==> src/rtl/risc16_pkg.sv <==
// Shared encodings for the RiSC-16 multi-cycle control path: opcodes, FSM states,
// PC / register-file write-data / ALU selects.
package risc16_pkg;

   localparam logic [2:0] OP_ADD  = 3'b000;
   localparam logic [2:0] OP_ADDI = 3'b001;
   localparam logic [2:0] OP_NAND = 3'b010;
   localparam logic [2:0] OP_LUI  = 3'b011;
   localparam logic [2:0] OP_SW   = 3'b100;
   localparam logic [2:0] OP_LW   = 3'b101;
   localparam logic [2:0] OP_BEQ  = 3'b110;
   localparam logic [2:0] OP_JALR = 3'b111;

   typedef enum logic [2:0] {
      StFetch,
      StDecode,
      StExec,
      StMem,
      StWb,
      StHalt,
      StError
   } state_e;

   localparam logic [1:0] PC_PLUS1     = 2'b00;
   localparam logic [1:0] PC_PLUS1_IMM = 2'b01;
   localparam logic [1:0] PC_ALU       = 2'b10;

   localparam logic [1:0] RF_ALU = 2'b00;
   localparam logic [1:0] RF_MEM = 2'b01;
   localparam logic [1:0] RF_PC1 = 2'b10;

   localparam logic [1:0] ALU_ADD   = 2'b00;
   localparam logic [1:0] ALU_NAND  = 2'b01;
   localparam logic [1:0] ALU_PASSB = 2'b10;
   localparam logic [1:0] ALU_SUB   = 2'b11;

   function automatic logic [2:0] opcode(input logic [15:0] ir);
      return ir[15:13];
   endfunction

   // A JALR with a non-zero immediate field is the HALT encoding.
   function automatic logic is_halt(input logic [15:0] ir);
      return (ir[15:13] == OP_JALR) && (ir[6:0] != 7'd0);
   endfunction

endpackage

==> src/rtl/risc16_ctrl_if.sv <==
// Instruction / data memory handshake bundle between the RiSC-16 controller
// (master) and the memory system (slave).
interface risc16_ctrl_if;
   logic        imem_req;
   logic        imem_ack;
   logic [15:0] imem_rdata;
   logic        dmem_req;
   logic        dmem_we;
   logic        dmem_ack;

   modport master (
      output imem_req, dmem_req, dmem_we,
      input  imem_ack, imem_rdata, dmem_ack
   );

   modport slave (
      input  imem_req, dmem_req, dmem_we,
      output imem_ack, imem_rdata, dmem_ack
   );
endinterface

==> src/rtl/risc16_ack_timer.sv <==
// Saturating wait counter for memory handshakes; flags expiry on the waiting cycle that
// brings the count to ACK_TIMEOUT. ACK_TIMEOUT = 0 disables expiry.
module risc16_ack_timer #(
   parameter int unsigned ACK_TIMEOUT = 255
) (
   input  logic clk,
   input  logic reset,
   input  logic clear,
   input  logic waiting,
   output logic expired
);

   localparam bit          Enabled  = (ACK_TIMEOUT != 0);
   localparam int unsigned CntW     = Enabled ? $clog2(ACK_TIMEOUT + 1) : 1;
   localparam int unsigned LastWait = Enabled ? ACK_TIMEOUT - 1 : 0;
   localparam logic [CntW-1:0] CntMax  = CntW'(ACK_TIMEOUT);
   localparam logic [CntW-1:0] CntLast = CntW'(LastWait);

   logic [CntW-1:0] r_cnt;

   always_ff @(posedge clk or posedge reset) begin
      if (reset) begin
         r_cnt <= '0;
      end else if (clear) begin
         r_cnt <= '0;
      end else if (waiting && (r_cnt != CntMax)) begin
         r_cnt <= r_cnt + CntW'(1);
      end
   end

   assign expired = Enabled && waiting && (r_cnt >= CntLast);

endmodule

==> src/rtl/risc16_ctrl.sv <==
// Multi-cycle RiSC-16 control FSM: FETCH/DECODE/EXEC/MEM/WB with memory handshakes and
// ack timeout. Define RISC16_HALT_EN to treat JALR with a non-zero immediate as HALT.
module risc16_ctrl
   import risc16_pkg::*;
#(
   parameter int unsigned ACK_TIMEOUT = 255
) (
   input  logic                clk,
   input  logic                reset,
   risc16_ctrl_if.master       mem,
   output logic [15:0]         ir_out,
   input  logic                alu_zero,
   output logic                pc_en,
   output logic [1:0]          pc_sel,
   output logic                rf_we,
   output logic [1:0]          rf_wsel,
   output logic [1:0]          alu_op,
   output logic                alu_srcb,
   output logic                halted,
   output logic                err
);

   state_e      r_state;
   logic [15:0] r_ir;
   logic        r_imem_req;
   logic        r_dmem_req;

   logic [2:0]  w_op;
   logic        w_iack;
   logic        w_dack;
   logic        w_waiting;
   logic        w_clear;
   logic        w_expired;
   logic        w_is_halt;

   assign w_op   = opcode(r_ir);
   // Acks only count while our own request is outstanding.
   assign w_iack = r_imem_req & mem.imem_ack;
   assign w_dack = r_dmem_req & mem.dmem_ack;

   assign w_waiting = ((r_state == StFetch) & r_imem_req & ~mem.imem_ack) |
                      ((r_state == StMem)   & r_dmem_req & ~mem.dmem_ack);
   assign w_clear   = ~w_waiting;

`ifdef RISC16_HALT_EN
   assign w_is_halt = is_halt(r_ir);
   assign halted    = (r_state == StHalt);
`else
   assign w_is_halt = 1'b0;
   assign halted    = 1'b0;
`endif

   risc16_ack_timer #(
      .ACK_TIMEOUT (ACK_TIMEOUT)
   ) u_ack_timer (
      .clk     (clk),
      .reset   (reset),
      .clear   (w_clear),
      .waiting (w_waiting),
      .expired (w_expired)
   );

   always_ff @(posedge clk or posedge reset) begin
      if (reset) begin
         r_state    <= StFetch;
         r_ir       <= '0;
         r_imem_req <= 1'b0;
         r_dmem_req <= 1'b0;
      end else begin
         unique case (r_state)
            StFetch: begin
               if (w_expired) begin
                  r_state    <= StError;
                  r_imem_req <= 1'b0;
               end else if (w_iack) begin
                  r_ir       <= mem.imem_rdata;
                  r_imem_req <= 1'b0;
                  r_state    <= StDecode;
               end else begin
                  r_imem_req <= 1'b1;
               end
            end
            StDecode: r_state <= StExec;
            StExec: begin
               case (w_op)
                  OP_SW, OP_LW: begin
                     r_state    <= StMem;
                     r_dmem_req <= 1'b1;
                  end
                  OP_BEQ: begin
                     r_state    <= StFetch;
                     r_imem_req <= 1'b1;
                  end
                  OP_JALR: begin
                     if (w_is_halt) begin
                        r_state <= StHalt;
                     end else begin
                        r_state    <= StFetch;
                        r_imem_req <= 1'b1;
                     end
                  end
                  default: r_state <= StWb;
               endcase
            end
            StMem: begin
               if (w_expired) begin
                  r_state    <= StError;
                  r_dmem_req <= 1'b0;
               end else if (w_dack) begin
                  r_dmem_req <= 1'b0;
                  if (w_op == OP_LW) begin
                     r_state <= StWb;
                  end else begin
                     r_state    <= StFetch;
                     r_imem_req <= 1'b1;
                  end
               end
            end
            StWb: begin
               r_state    <= StFetch;
               r_imem_req <= 1'b1;
            end
            default: ;
         endcase
      end
   end

   always_comb begin
      pc_en    = 1'b0;
      pc_sel   = PC_PLUS1;
      rf_we    = 1'b0;
      rf_wsel  = RF_ALU;
      alu_op   = ALU_ADD;
      alu_srcb = 1'b0;
      case (r_state)
         StExec: begin
            case (w_op)
               OP_ADD: ;
               OP_ADDI: alu_srcb = 1'b1;
               OP_NAND: alu_op = ALU_NAND;
               OP_LUI: begin
                  alu_op   = ALU_PASSB;
                  alu_srcb = 1'b1;
               end
               OP_SW, OP_LW: alu_srcb = 1'b1;
               OP_BEQ: begin
                  alu_op = ALU_SUB;
                  pc_en  = 1'b1;
                  pc_sel = alu_zero ? PC_PLUS1_IMM : PC_PLUS1;
               end
               OP_JALR: begin
                  if (!w_is_halt) begin
                     alu_srcb = 1'b1;
                     rf_we    = 1'b1;
                     rf_wsel  = RF_PC1;
                     pc_en    = 1'b1;
                     pc_sel   = PC_ALU;
                  end
               end
            endcase
         end
         // Stores retire on the ack cycle itself; loads retire in WB.
         StMem: pc_en = w_dack & (w_op == OP_SW);
         StWb: begin
            rf_we   = 1'b1;
            rf_wsel = (w_op == OP_LW) ? RF_MEM : RF_ALU;
            pc_en   = 1'b1;
         end
         default: ;
      endcase
   end

   assign ir_out       = r_ir;
   assign mem.imem_req = r_imem_req;
   assign mem.dmem_req = r_dmem_req;
   assign mem.dmem_we  = r_dmem_req & (w_op == OP_SW);
   assign err          = (r_state == StError);

endmodule

==> src/flat_wrapper.sv <==
// flat-port wrapper written by rule: the top's interface ports become plain ports
module risc16_ctrl_flat import risc16_pkg::*;
#(
   parameter int unsigned ACK_TIMEOUT = 255
)
  (clk, reset, ir_out, alu_zero, pc_en, pc_sel, rf_we, rf_wsel, alu_op, alu_srcb, halted, err, mem_imem_req, mem_dmem_req, mem_dmem_we, mem_imem_ack, mem_imem_rdata, mem_dmem_ack);
  risc16_ctrl_if mem_i ();
  input  logic clk;
  input  logic reset;
  output logic [15:0] ir_out;
  input  logic alu_zero;
  output logic pc_en;
  output logic [1:0] pc_sel;
  output logic rf_we;
  output logic [1:0] rf_wsel;
  output logic [1:0] alu_op;
  output logic alu_srcb;
  output logic halted;
  output logic err;
  output wire logic [$bits(mem_i.imem_req)-1:0] mem_imem_req;
  output wire logic [$bits(mem_i.dmem_req)-1:0] mem_dmem_req;
  output wire logic [$bits(mem_i.dmem_we)-1:0] mem_dmem_we;
  input wire logic [$bits(mem_i.imem_ack)-1:0] mem_imem_ack;
  input wire logic [$bits(mem_i.imem_rdata)-1:0] mem_imem_rdata;
  input wire logic [$bits(mem_i.dmem_ack)-1:0] mem_dmem_ack;
  assign mem_imem_req = mem_i.imem_req;
  assign mem_dmem_req = mem_i.dmem_req;
  assign mem_dmem_we = mem_i.dmem_we;
  assign mem_i.imem_ack = mem_imem_ack;
  assign mem_i.imem_rdata = mem_imem_rdata;
  assign mem_i.dmem_ack = mem_dmem_ack;
  risc16_ctrl #(.ACK_TIMEOUT(ACK_TIMEOUT)) u_core (.clk(clk), .reset(reset), .mem(mem_i), .ir_out(ir_out), .alu_zero(alu_zero), .pc_en(pc_en), .pc_sel(pc_sel), .rf_we(rf_we), .rf_wsel(rf_wsel), .alu_op(alu_op), .alu_srcb(alu_srcb), .halted(halted), .err(err));
endmodule
==> config.mk <==
export PLATFORM = ihp-sg13g2
export DESIGN_NAME = risc16_ctrl_flat
export DESIGN_NICKNAME = d
export VERILOG_FILES = /design/src/rtl/risc16_pkg.sv /design/src/rtl/risc16_ctrl_if.sv /design/src/rtl/risc16_ack_timer.sv /design/src/rtl/risc16_ctrl.sv /design/src/flat_wrapper.sv
export SDC_FILE = /design/constraint.sdc
export NUM_CORES = 1
export LEC_CHECK = 0
export BUFFER_PORTS_ARGS = -buffer_cell sg13g2_buf_2
export CAP_MARGIN = 20
export CORE_MARGIN = 20
export CORE_UTILIZATION = 35
export DETAILED_ROUTE_END_ITERATION = 16
export SYNTH_ARGS = -nofsm -noshare
export SYNTH_HDL_FRONTEND = slang
export SYNTH_SLANG_ARGS = --single-unit
==> constraint.sdc <==
create_clock -name clk -period 2.95 [get_ports clk]
set_input_delay 0 -clock clk [delete_from_list [all_inputs] [get_ports clk]]
set_output_delay 0 -clock clk [all_outputs]
set_load 0.05 [all_outputs]
==> results of run 1 <==
through the flow:
stage | std cells | power, W
after global placement | 199 | 0.00153
after detailed placement | 199 | 0.00153
final | 227 | 0.00174
after CTS | 227 | 0.00175
after global routing | 227 | 0.00183
after floorplan | 148 | 0.00136
per-layer routing:
metal   global-route usage  wire (microns)  up-vias  share of wire
Metal5                   0               0        -              0
Metal4                   0              99        0          0.018
Metal3              0.0765            2430       18           0.44
Metal2               0.120            2960      550           0.54
Metal1                   -               -      694              -
timing repair:
item	4_1_cts	5_1_grt
hold buffers	16	0
setup endpoints to repair	0	0
hold endpoints to repair	16	0
power groups by stage:
stage	combinational (W)	sequential, W	clock [W]
after CTS	0.000740	0.000802	0.000211
after floorplan	0.000377	0.000981	0
after detailed placement	0.000729	0.000804	0
final	0.000736	0.000798	0.000205
after global routing	0.000789	0.000815	0.000229
after global placement	0.000728	0.000805	0
cell usage after synthesis, types with 3 or more instances:
library cell / instances / area (sq um)
nor2_1: 8 / 58.1
and2_1: 8 / 72.6
mux2_1: 19 / 345
buf_1: 3 / 21.8
dfrbpq_1: 29 / 1420
a21oi_1: 13 / 118
a21o_1: 4 / 50.8
and4_1: 3 / 43.5
o21ai_1: 5 / 45.4
nand4_1: 3 / 32.7
nor3_1: 6 / 54.4
nand3_1: 3 / 27.2
nand3b_1: 4 / 50.8
nor3_2: 4 / 65.3
nand2_1: 8 / 58.1
a22oi_1: 3 / 32.5
inv_1: 7 / 38.1
sequential cells by signal, indices dropped and copies added, names as in the netlist:
register,flops
u_core.ir_out,16
u_core.mem.dmem_req,1
u_core.mem.imem_req,1
u_core.r_state,3
u_core.u_ack_timer.r_cnt,8
tightest hold or removal path: cells and delay by family:
family,cells,cell delay (ns)
simple gates,1,0.04
buf+inv,1,0.08
compound gates,2,0.10
logic make-up after synthesis:
family | Yosys count
muxes | 19
buffers and inverters | 16
DFF | 29
xor gates and xnor gates | 2
AOI/OAI and AO/OA | 26
and+or+nand+nor | 55
other | 1
final cells by class:
class | instances | share of cell area
Inverter | 7 | 0.0106
Clock inverter | 3 | 0.00456
Sequential cell | 29 | 0.397
Multi-Input combinational cell | 102 | 0.330
Tie cell | 1 | 0.00203
Timing Repair Buffer | 76 | 0.219
Clock buffer | 9 | 0.0365
worst paths after layout:
check	start	to	slack, ns	cells past startpoint
worst max-delay path	u_core.r_state[2]	pc_sel[0]	1.65	5
worst min-delay path	mem_dmem_ack	u_core.mem.dmem_req	0.06	4
worst max register to register	u_core.r_state[2]	u_core.ir_out[4]	1.69	5
worst min register to register	u_core.ir_out[2]	u_core.ir_out[2]	0.32	1
max in group asynchronous	reset	u_core.u_ack_timer.r_cnt[1]	2.49	4
min in group asynchronous	reset	u_core.ir_out[6]	0.09	2
==> flow_metrics.tcl, run 1 <==
set metrics [dict create \
    outcome "finished, final reports clean" \
    leakage_nw 257 \
    crit_path_max_incr_delay_ns 0.22 \
    clock_latency_ns 0.22 \
    synth-simple-area-share 0.198 \
    core_area_sq_um 7340 \
    rsz0062_at_grt "no" \
    p_sw_w 0.000624 \
    vias 1262 \
    worst_pin_slew_ns 0.275 \
    drv_fanout 0 \
    grt_pass1_wl_mm 8.31 \
    drtPass1Iterations 4 \
    grt_pass1_vias 1288 \
    synth-seq-cells 29 \
    cts.htree.levels 3 \
    hp-class "in -> reg" \
    wl_mm 5.49 \
    syn-num-nets 169 \
    postSynthCellCount 148 \
    final.fill_count 432 \
    slowest_stage "nand3b_1" \
    p_clk_frac 0.118 \
    port_buffers 49 \
    path_delay_family "simple AND/OR/NAND/NOR gates" \
    cts_buffers 9 \
    timing.slew.headroom 0.890 \
    path_class "reg -> out" \
    hold_violations 0 \
    drive_gt1_frac 0.278 \
    crit_path_start_kind "register" \
    tapCellCount 0 \
    area_growth_pct 29.5 \
    dpl_cell_area_sq_um 3170 \
    utilization 0.487 \
    synth-xor-area-share 0.0105 \
    drtIter0Drc 57 \
    place_ws_ns 1.68 \
    antenna_found_initial 0 \
    overflow 0 \
    cts_tree "done" \
    grt_max_degree 9 \
    ys_seq_area_frac 0.514 \
    power_density_nw_per_um2 486 \
    seqCellArea_sq_um 1420 \
    placement_rows 22 \
    multiInputGateArea_sq_um 1180 \
    clkTransAtPathRegs_ns 0.04 \
    min_period_ns 1.30 \
    crit_chain "buf_1 -> nand3b_1 -> nor3_1 -> and3_1 -> buf_2" \
    fin_skew_ns 0.00533 \
    initial_core_util 0.376 \
    fin_ws_ns 1.65 \
    die_h_microns 129 \
    synthDistinctLibCells 28 \
    syn_area_per_cell_sq_um 18.7 \
    pwr-share-comb 0.423 \
    ys_warn_count 1 \
    peakVddDrop_uv 2570 \
    clock_path_buffers 2 \
    postCtsSetupRepairBufs 0 \
    swShare 0.359 \
    ant_nets 0 \
    post-route-drc-count 0 \
    endpoint_kind "output port" \
    mostFrequentLayoutCell "buf_2" \
    fin_nets 247 \
    io_pins 51 \
    synth-compound-area-share 0.0945 \
    dp_hpwl_mm 4.17 \
    slew_violations 0 \
    synth_comb_area_leader "simple AND/OR/NAND/NOR gates" \
    cap_violations 0 \
    vias_per_cell 5.56 \
    finalSetupViolCount 0 \
    layout_common_cells "buf_2 (49), dfrbpq_1 (29), mux2_1 (19)" \
    netlist_area_sq_um 2760 \
    path_max_fanout 8 \
    period_share 0.440 \
    intPower_w 0.00112 \
    cts_sinks 29 \
    holdWs_ns 0.0638 \
    track_usage 0.0479 \
    synth_ff_type "dfrbpq_1" \
    synthMuxAreaShare 0.125 \
    path_buf_inv 2 \
    wl_per_cell_microns 24.2 \
    cp_data_arrival_time_ns 1.30 \
    fp.dieW_microns 129 \
    fmax_ghz 0.770 \
    root_buffer "buf_4" \
    required_ns 2.95 \
    cts_resized 0 \
    place_congestion 0.573 \
    dieArea_sq_um 16600 \
    diodes 0 \
    postLayoutCellArea_sq_um 3580 \
    seq_power_share 0.459 \
    setup_tns_ns 0 \
]
No activity file was read; power rests on OpenSTA's default activity.
==> inputs of run 2 (changes only) <==
==> constraint.sdc (replaced) <==
create_clock -name clk -period 1.1 [get_ports clk]
set_input_delay 0 -clock clk [delete_from_list [all_inputs] [get_ports clk]]
set_output_delay 0 -clock clk [all_outputs]
set_load 0.05 [all_outputs]
==> run 2 against run 1 <==
  * Global-route usage is 0.34 points higher
  * Critical path type is now reg -> reg
  * Sequential share of layout area fell by 2.5 points
  * Sequential power rose to 2.7 times the previous value
  * Cell count rose by 8.8%
  * Largest power group is now combinational cells
  * Clock skew grew 0.0012 ns
  * First-iteration DRC count grew 5.3%
  * Count of clock-buffer cells in the layout grew 4
  * Register-to-register slack lost 1.7 ns
  * Critical endpoint is now u_core.r_state[1]
  * Critical path depth increased by 1
  * Core utilization increased by 3.5 points
  * Power grew to 2.9 times the previous value
==> flow_metrics.tcl, run 2 (synthesized netlist as in run 1, its figures left out) <==
set metrics [dict create \
    fin_nets 263 \
    clkTransAtPathRegs_ns 0.04 \
    crit_path_start_kind "register" \
    seq_power_share 0.434 \
    dpl_cell_area_sq_um 3290 \
    swShare 0.355 \
    vias 1336 \
    p_sw_w 0.00176 \
    min_path_cells 4 \
    layout_common_cells "buf_2 (50), dfrbpq_1 (26), buf_1 (25)" \
    crit_path_max_incr_delay_ns 0.20 \
    fmax_ghz 0.939 \
    path_max_fanout 3 \
    grt_max_degree 9 \
    cap_violations 0 \
    core_area_sq_um 7340 \
    dieArea_sq_um 16600 \
    diodes 0 \
    antenna_found_initial 0 \
    initial_core_util 0.376 \
    period_share 0.968 \
    wl_per_cell_microns 24.1 \
    cts.htree.levels 3 \
    power_density_nw_per_um2 1290 \
    drtPass1Iterations 4 \
    fp.dieW_microns 129 \
    rrSetupSlack_ns 0.04 \
    slew_violations 0 \
    dp_hpwl_mm 4.42 \
    leakage_nw 250 \
    multiInputGateArea_sq_um 1210 \
    endpoint_kind "register" \
    mostFrequentLayoutCell "buf_2" \
    tapCellCount 0 \
    pwr-share-comb 0.444 \
    intPower_w 0.00320 \
    metal2_length_mm 3.35 \
    io_pins 51 \
    wl_mm 5.96 \
    outcome "finished, final reports clean" \
    placement_rows 22 \
    worst_pin_slew_ns 0.285 \
    track_usage 0.0513 \
    wl_metal4_microns 38 \
    root_buffer "buf_4" \
    ff2ff_path_depth 6 \
    drv_fanout 0 \
    placed_cells 211 \
    postLayoutCellArea_sq_um 3840 \
    place_congestion 0.557 \
    fin_skew_ns 0.00650 \
    clock_latency_ns 0.21 \
    path_class "reg -> reg" \
    largest_register_ffs 16 \
    clock_path_buffers 2 \
    finalSetupViolCount 0 \
    hp-class "in -> reg" \
    drtIter0Drc 60 \
    min_period_ns 1.06 \
    die_h_microns 129 \
    setup_tns_ns 0 \
    timing.slew.headroom 0.886 \
    required_ns 1.19 \
    cts_tree "done" \
    seqCellArea_sq_um 1430 \
    cp_data_arrival_time_ns 1.16 \
    post-route-drc-count 0 \
    final.fill_count 406 \
    drive_gt1_frac 0.324 \
    area_growth_pct 38.9 \
    peakVddDrop_uv 12700 \
    p_clk_frac 0.123 \
    final_cells 247 \
    place_ws_ns 0.106 \
    overflow 0 \
    cts_buffers 9 \
    grt_pass1_wl_mm 9.10 \
    fin_ws_ns 0.0352 \
    cts_sinks 29 \
    hold_violations 0 \
    ant_nets 0 \
    slowest_stage "dfrbpq_2" \
    wl_metal3_mm 2.57 \
    rsz0062_at_grt "yes" \
    vias_per_cell 5.41 \
    grt_pass1_vias 1426 \
    crit_chain "buf_1 -> nor2b_2 -> nand4_1 -> buf_2 -> a21o_1 -> a21oi_1" \
    utilization 0.522 \
    port_buffers 49 \
]
-- run 2: cell count changes in the layout (fill, tap and decap cells not counted), sizes merged --
cell  before  now
buf       69   89
-- run 2: path summary, 6_finish.rpt --
kind                                        startpoint                           to
max                                  u_core.r_state[1]            u_core.r_state[1]
min                                       mem_dmem_ack          u_core.mem.dmem_req
max reg2reg                          u_core.r_state[1]            u_core.r_state[1]
min reg2reg                u_core.u_ack_timer.r_cnt[7]  u_core.u_ack_timer.r_cnt[7]
max in group asynchronous                        reset            u_core.r_state[0]
min in group asynchronous                        reset             u_core.ir_out[9]
-- run 2: repair_timing --
action | 4_1_cts | 5_1_grt
pin swaps | 4 | 4
setup buffers | 1 | 3
hold buffers | 16 | 0
gates resized for setup | 11 | 6
setup endpoints to repair | 6 | 6
hold endpoints to repair | 16 | 0
-- run 2: power groups by stage --
stage	clock network, W	logic [W]	registers [W]
after global placement	0	0.00204	0.00215
final	0.000610	0.00220	0.00215
after floorplan	0	0.00104	0.00264
after detailed placement	0	0.00205	0.00216
after CTS	0.000623	0.00216	0.00216
after global routing	0.000663	0.00235	0.00219
-- run 2: cell type report --
cell class,count,share of cell area
Clock buffer,13,0.0416
Clock inverter,3,0.00426
Inverter,7,0.00993
Multi-Input combinational cell,102,0.316
Sequential cell,29,0.372
Tie cell,1,0.00189
Timing Repair Buffer,92,0.254
-- run 2: layer usage --
metal / part of all wire / up-vias / track usage
Metal1: - / 733 / -
Metal3: 0.43 / 10 / 0.0793
Metal2: 0.56 / 593 / 0.132
Metal5: 0 / - / 0
Metal4: 0.0064 / 0 / 0
-- run 2: through the flow --
step	total power (W)	hold slack, ns
floorplan	0.00368	0.129
global placement	0.00419	0.188
detailed placement	0.00421	0.190
CTS	0.00494	0.0749
global route	0.00520	0.0906
finish	0.00497	0.0893
-- run 2: critical path: cells and delay by family (launching register included) --
family | cells | cell delay [ns]
AO/OA/AOI/OAI | 2 | 0.19
flip-flops | 1 | 0.20
AND/OR/NAND/NOR | 2 | 0.31
buffers and inverters | 2 | 0.24
==> inputs of run 3 (changes only) <==
--- a/config.mk
+++ b/config.mk
@@ -5,6 +5,7 @@
 export SDC_FILE = /design/constraint.sdc
 export NUM_CORES = 1
 export LEC_CHECK = 0
+export ABC_AREA = 1
 export BUFFER_PORTS_ARGS = -buffer_cell sg13g2_buf_2
 export CAP_MARGIN = 20
 export CORE_MARGIN = 20
==> run 3 against run 2 <==
  * Wire length grew 0.70%
  * Flip-flop and latch count is the same
  * Hold slack gained 0.019 ns
  * Largest power group is now registers
  * Power shrank 58%
  * Synthesized cell count grew 12%
  * Combinational power shrank 96%
  * Global-route usage shrank 0.31 points
  * Final area grew 6.1%
  * Critical endpoint is now alu_srcb
  * Register-to-register slack lost 0.05 ns
  * The run now ends with negative setup slack unresolved
==> flow_metrics.tcl, run 3 <==
set metrics [dict create \
    outcome "complete, but fails checks" \
    failed_checks "negative setup slack" \
    diodes 0 \
    timing.slew.headroom 0.904 \
    path_class "reg -> out" \
    synth_most_common_cell "dfrbpq_1" \
    hold_violations 0 \
    finalSetupViolCount 4 \
    netlist_area_sq_um 2810 \
    r2r-start "u_core.r_state[2]" \
    p_total_w 0.00209 \
    synthMuxAreaShare 0.0838 \
    synth-compound-area-share 0.0741 \
    hp-class "in -> reg" \
    fin_nets 283 \
    min_from "mem_dmem_ack" \
    yosys-top-cells-area "dfrbpq_1 (50%), mux2_1 (8.4%), nand2_1 (5.4%), nand3_1 (4.2%), o21ai_1 (3.9%)" \
    min_path_cells 4 \
    wl_per_cell_microns 22.5 \
    fp.dieW_microns 130 \
    dieArea_sq_um 16800 \
    dp_hpwl_mm 4.33 \
    worst_pin_slew_ns 0.242 \
    synth-seq-cells 29 \
    place_congestion 0.555 \
    postSynthCellCount 166 \
    grt_max_degree 9 \
    synth-xor-area-share 0.0309 \
    required_ns 1.10 \
    synth_comb_area_leader "simple AND/OR/NAND/NOR gates" \
    overflow 0 \
    cap_violations 0 \
    yosysTopAreaCellShare 0.505 \
    drtIter0Drc 82 \
    mostFrequentLayoutCell "buf_2" \
    path_buf_inv 5 \
    largest_register_ffs 16 \
    wl_mm 6.00 \
    root_buffer "buf_4" \
    yosysTopAreaCell "dfrbpq_1" \
    vias 1426 \
    fmax_ghz 0.896 \
    timing.rr.end "u_core.mem.imem_req" \
    placement_rows 23 \
    peakVddDrop_uv 3110 \
    drtPass1Iterations 4 \
    clock_path_buffers 2 \
    cts_sinks 29 \
    synth_common_cells "dfrbpq_1 (29), nand2_1 (21), inv_1 (15), nor2_1 (14)" \
    port_buffers 49 \
    cts_tree "done" \
    metal2_length_mm 3.34 \
    crit_path_start_kind "register" \
    rrSetupSlack_ns -0.01 \
    crit_top_cell "buf_4" \
    drive_gt1_frac 0.393 \
    layout_common_cells "buf_2 (45), dfrbpq_1 (26), buf_1 (19)" \
    fin_ws_ns -0.0166 \
    fin_skew_ns 0.00451 \
    core_area_sq_um 7760 \
    min_period_ns 1.12 \
    wl_metal4_microns 128 \
    post-route-drc-count 0 \
    path_max_fanout 4 \
    area_growth_pct 44.6 \
    power_density_nw_per_um2 513 \
    syn_area_per_cell_sq_um 17.0 \
    slowest_stage "dfrbpq_2" \
    initial_core_util 0.363 \
    multiInputGateArea_sq_um 1250 \
    synth-simple-area-share 0.230 \
    vias_per_cell 5.34 \
    antenna_found_initial 0 \
    die_h_microns 130 \
    syn-num-nets 187 \
    endpoint_kind "output port" \
    seqCellArea_sq_um 1430 \
    leakage_nw 261 \
    slew_violations 0 \
    synthDistinctLibCells 29 \
    crit_chain "inv_16 -> nand3_1 -> buf_4 -> buf_8 -> buf_2 -> o21ai_1 -> buf_4" \
    min_to "u_core.mem.dmem_req" \
    crit_path_max_incr_delay_ns 0.24 \
    ff2ff_path_depth 9 \
    period_share 1.02 \
    final.fill_count 448 \
    ys_seq_area_frac 0.505 \
    ys_warn_count 1 \
    clkTransAtPathRegs_ns 0.04 \
    path_delay_family "buffers and inverters" \
    grt_pass1_wl_mm 8.79 \
    clock_latency_ns 0.22 \
    synth_ff_type "dfrbpq_1" \
    cts.htree.levels 3 \
    holdWs_ns 0.109 \
    grt_pass1_vias 1437 \
    track_usage 0.0481 \
    cts_buffers 9 \
    drv_fanout 0 \
    ant_nets 0 \
    tapCellCount 0 \
    cp_data_arrival_time_ns 1.12 \
    wl_metal3_mm 2.54 \
    io_pins 51 \
    rsz0062_at_grt "yes" \
]
## run 3: logic make-up after synthesis
kind of cell,Yosys count
simple gates,73
buf+inv,22
compound gates,22
xor+xnor,6
mux,13
other cells,1
flops,29
## run 3: worst min-delay path, cell delays in order
cell and delay (ns):
buf_2 0.08, a21oi_2 0.10, nand2_2 0.05, a22oi_1 0.06
## run 3: area by class of cell
class                      count  share of cell area
inverter                      17              0.0357
clock buffer                  13              0.0392
timing repair buffer          90               0.261
multi-input combinational    114               0.308
clock inverter                 3             0.00401
tie                            1             0.00178
sequential                    29               0.350
## run 3: routing by layer
metal | track usage | up-vias | part of all wire
Metal5 | 0 | - | 0
Metal4 | 0.00111 | 0 | 0.021
Metal3 | 0.0733 | 26 | 0.42
Metal2 | 0.125 | 636 | 0.56
Metal1 | - | 764 | -
## run 3: worst max-delay path by stage
stage | startpoint | to | slack [ns] | cells after the start
2_1_floorplan | u_core.r_state[2] | alu_op[1] | -0.08 | 5
3_3_place_gp | u_core.r_state[0] | u_core.r_state[0] | 0.04 | 7
3_5_place_dp | u_core.r_state[0] | u_core.r_state[0] | 0.03 | 7
4_1_cts | u_core.r_state[2] | pc_en | -0.06 | 7
5_1_grt | u_core.r_state[2] | alu_op[1] | -0.10 | 8
6_report | u_core.r_state[2] | alu_srcb | -0.02 | 7
## run 3: report_power, final
group          internal [W]  switching [W]   total, W
combinational     0.0000513      0.0000285  0.0000798
clock              0.000347       0.000269   0.000617
sequential          0.00139              0    0.00139
total               0.00179       0.000298    0.00209
## run 3: repair_timing
action	in CTS	in global routing
cloned	0	0
pin swaps	6	16
setup buffers	10	9
endpoints found under the setup margin	7	37
hold buffers	16	0
gates resized for setup	16	27
hold endpoints to repair	16	0
## run 3: per-stage QoR
stage	utilization	area, sq um	setup WS, ns	cells	TNS (ns)
global route	0.524	4070	-0.104	267	-1.04
global placement	0.420	3260	0.0393	218	0
finish	0.524	4070	-0.0166	267	-0.0372
CTS	0.495	3840	-0.0590	260	-0.342
floorplan	-	2840	-0.0789	166	-0.182
detailed placement	0.420	3260	0.0255	218	0
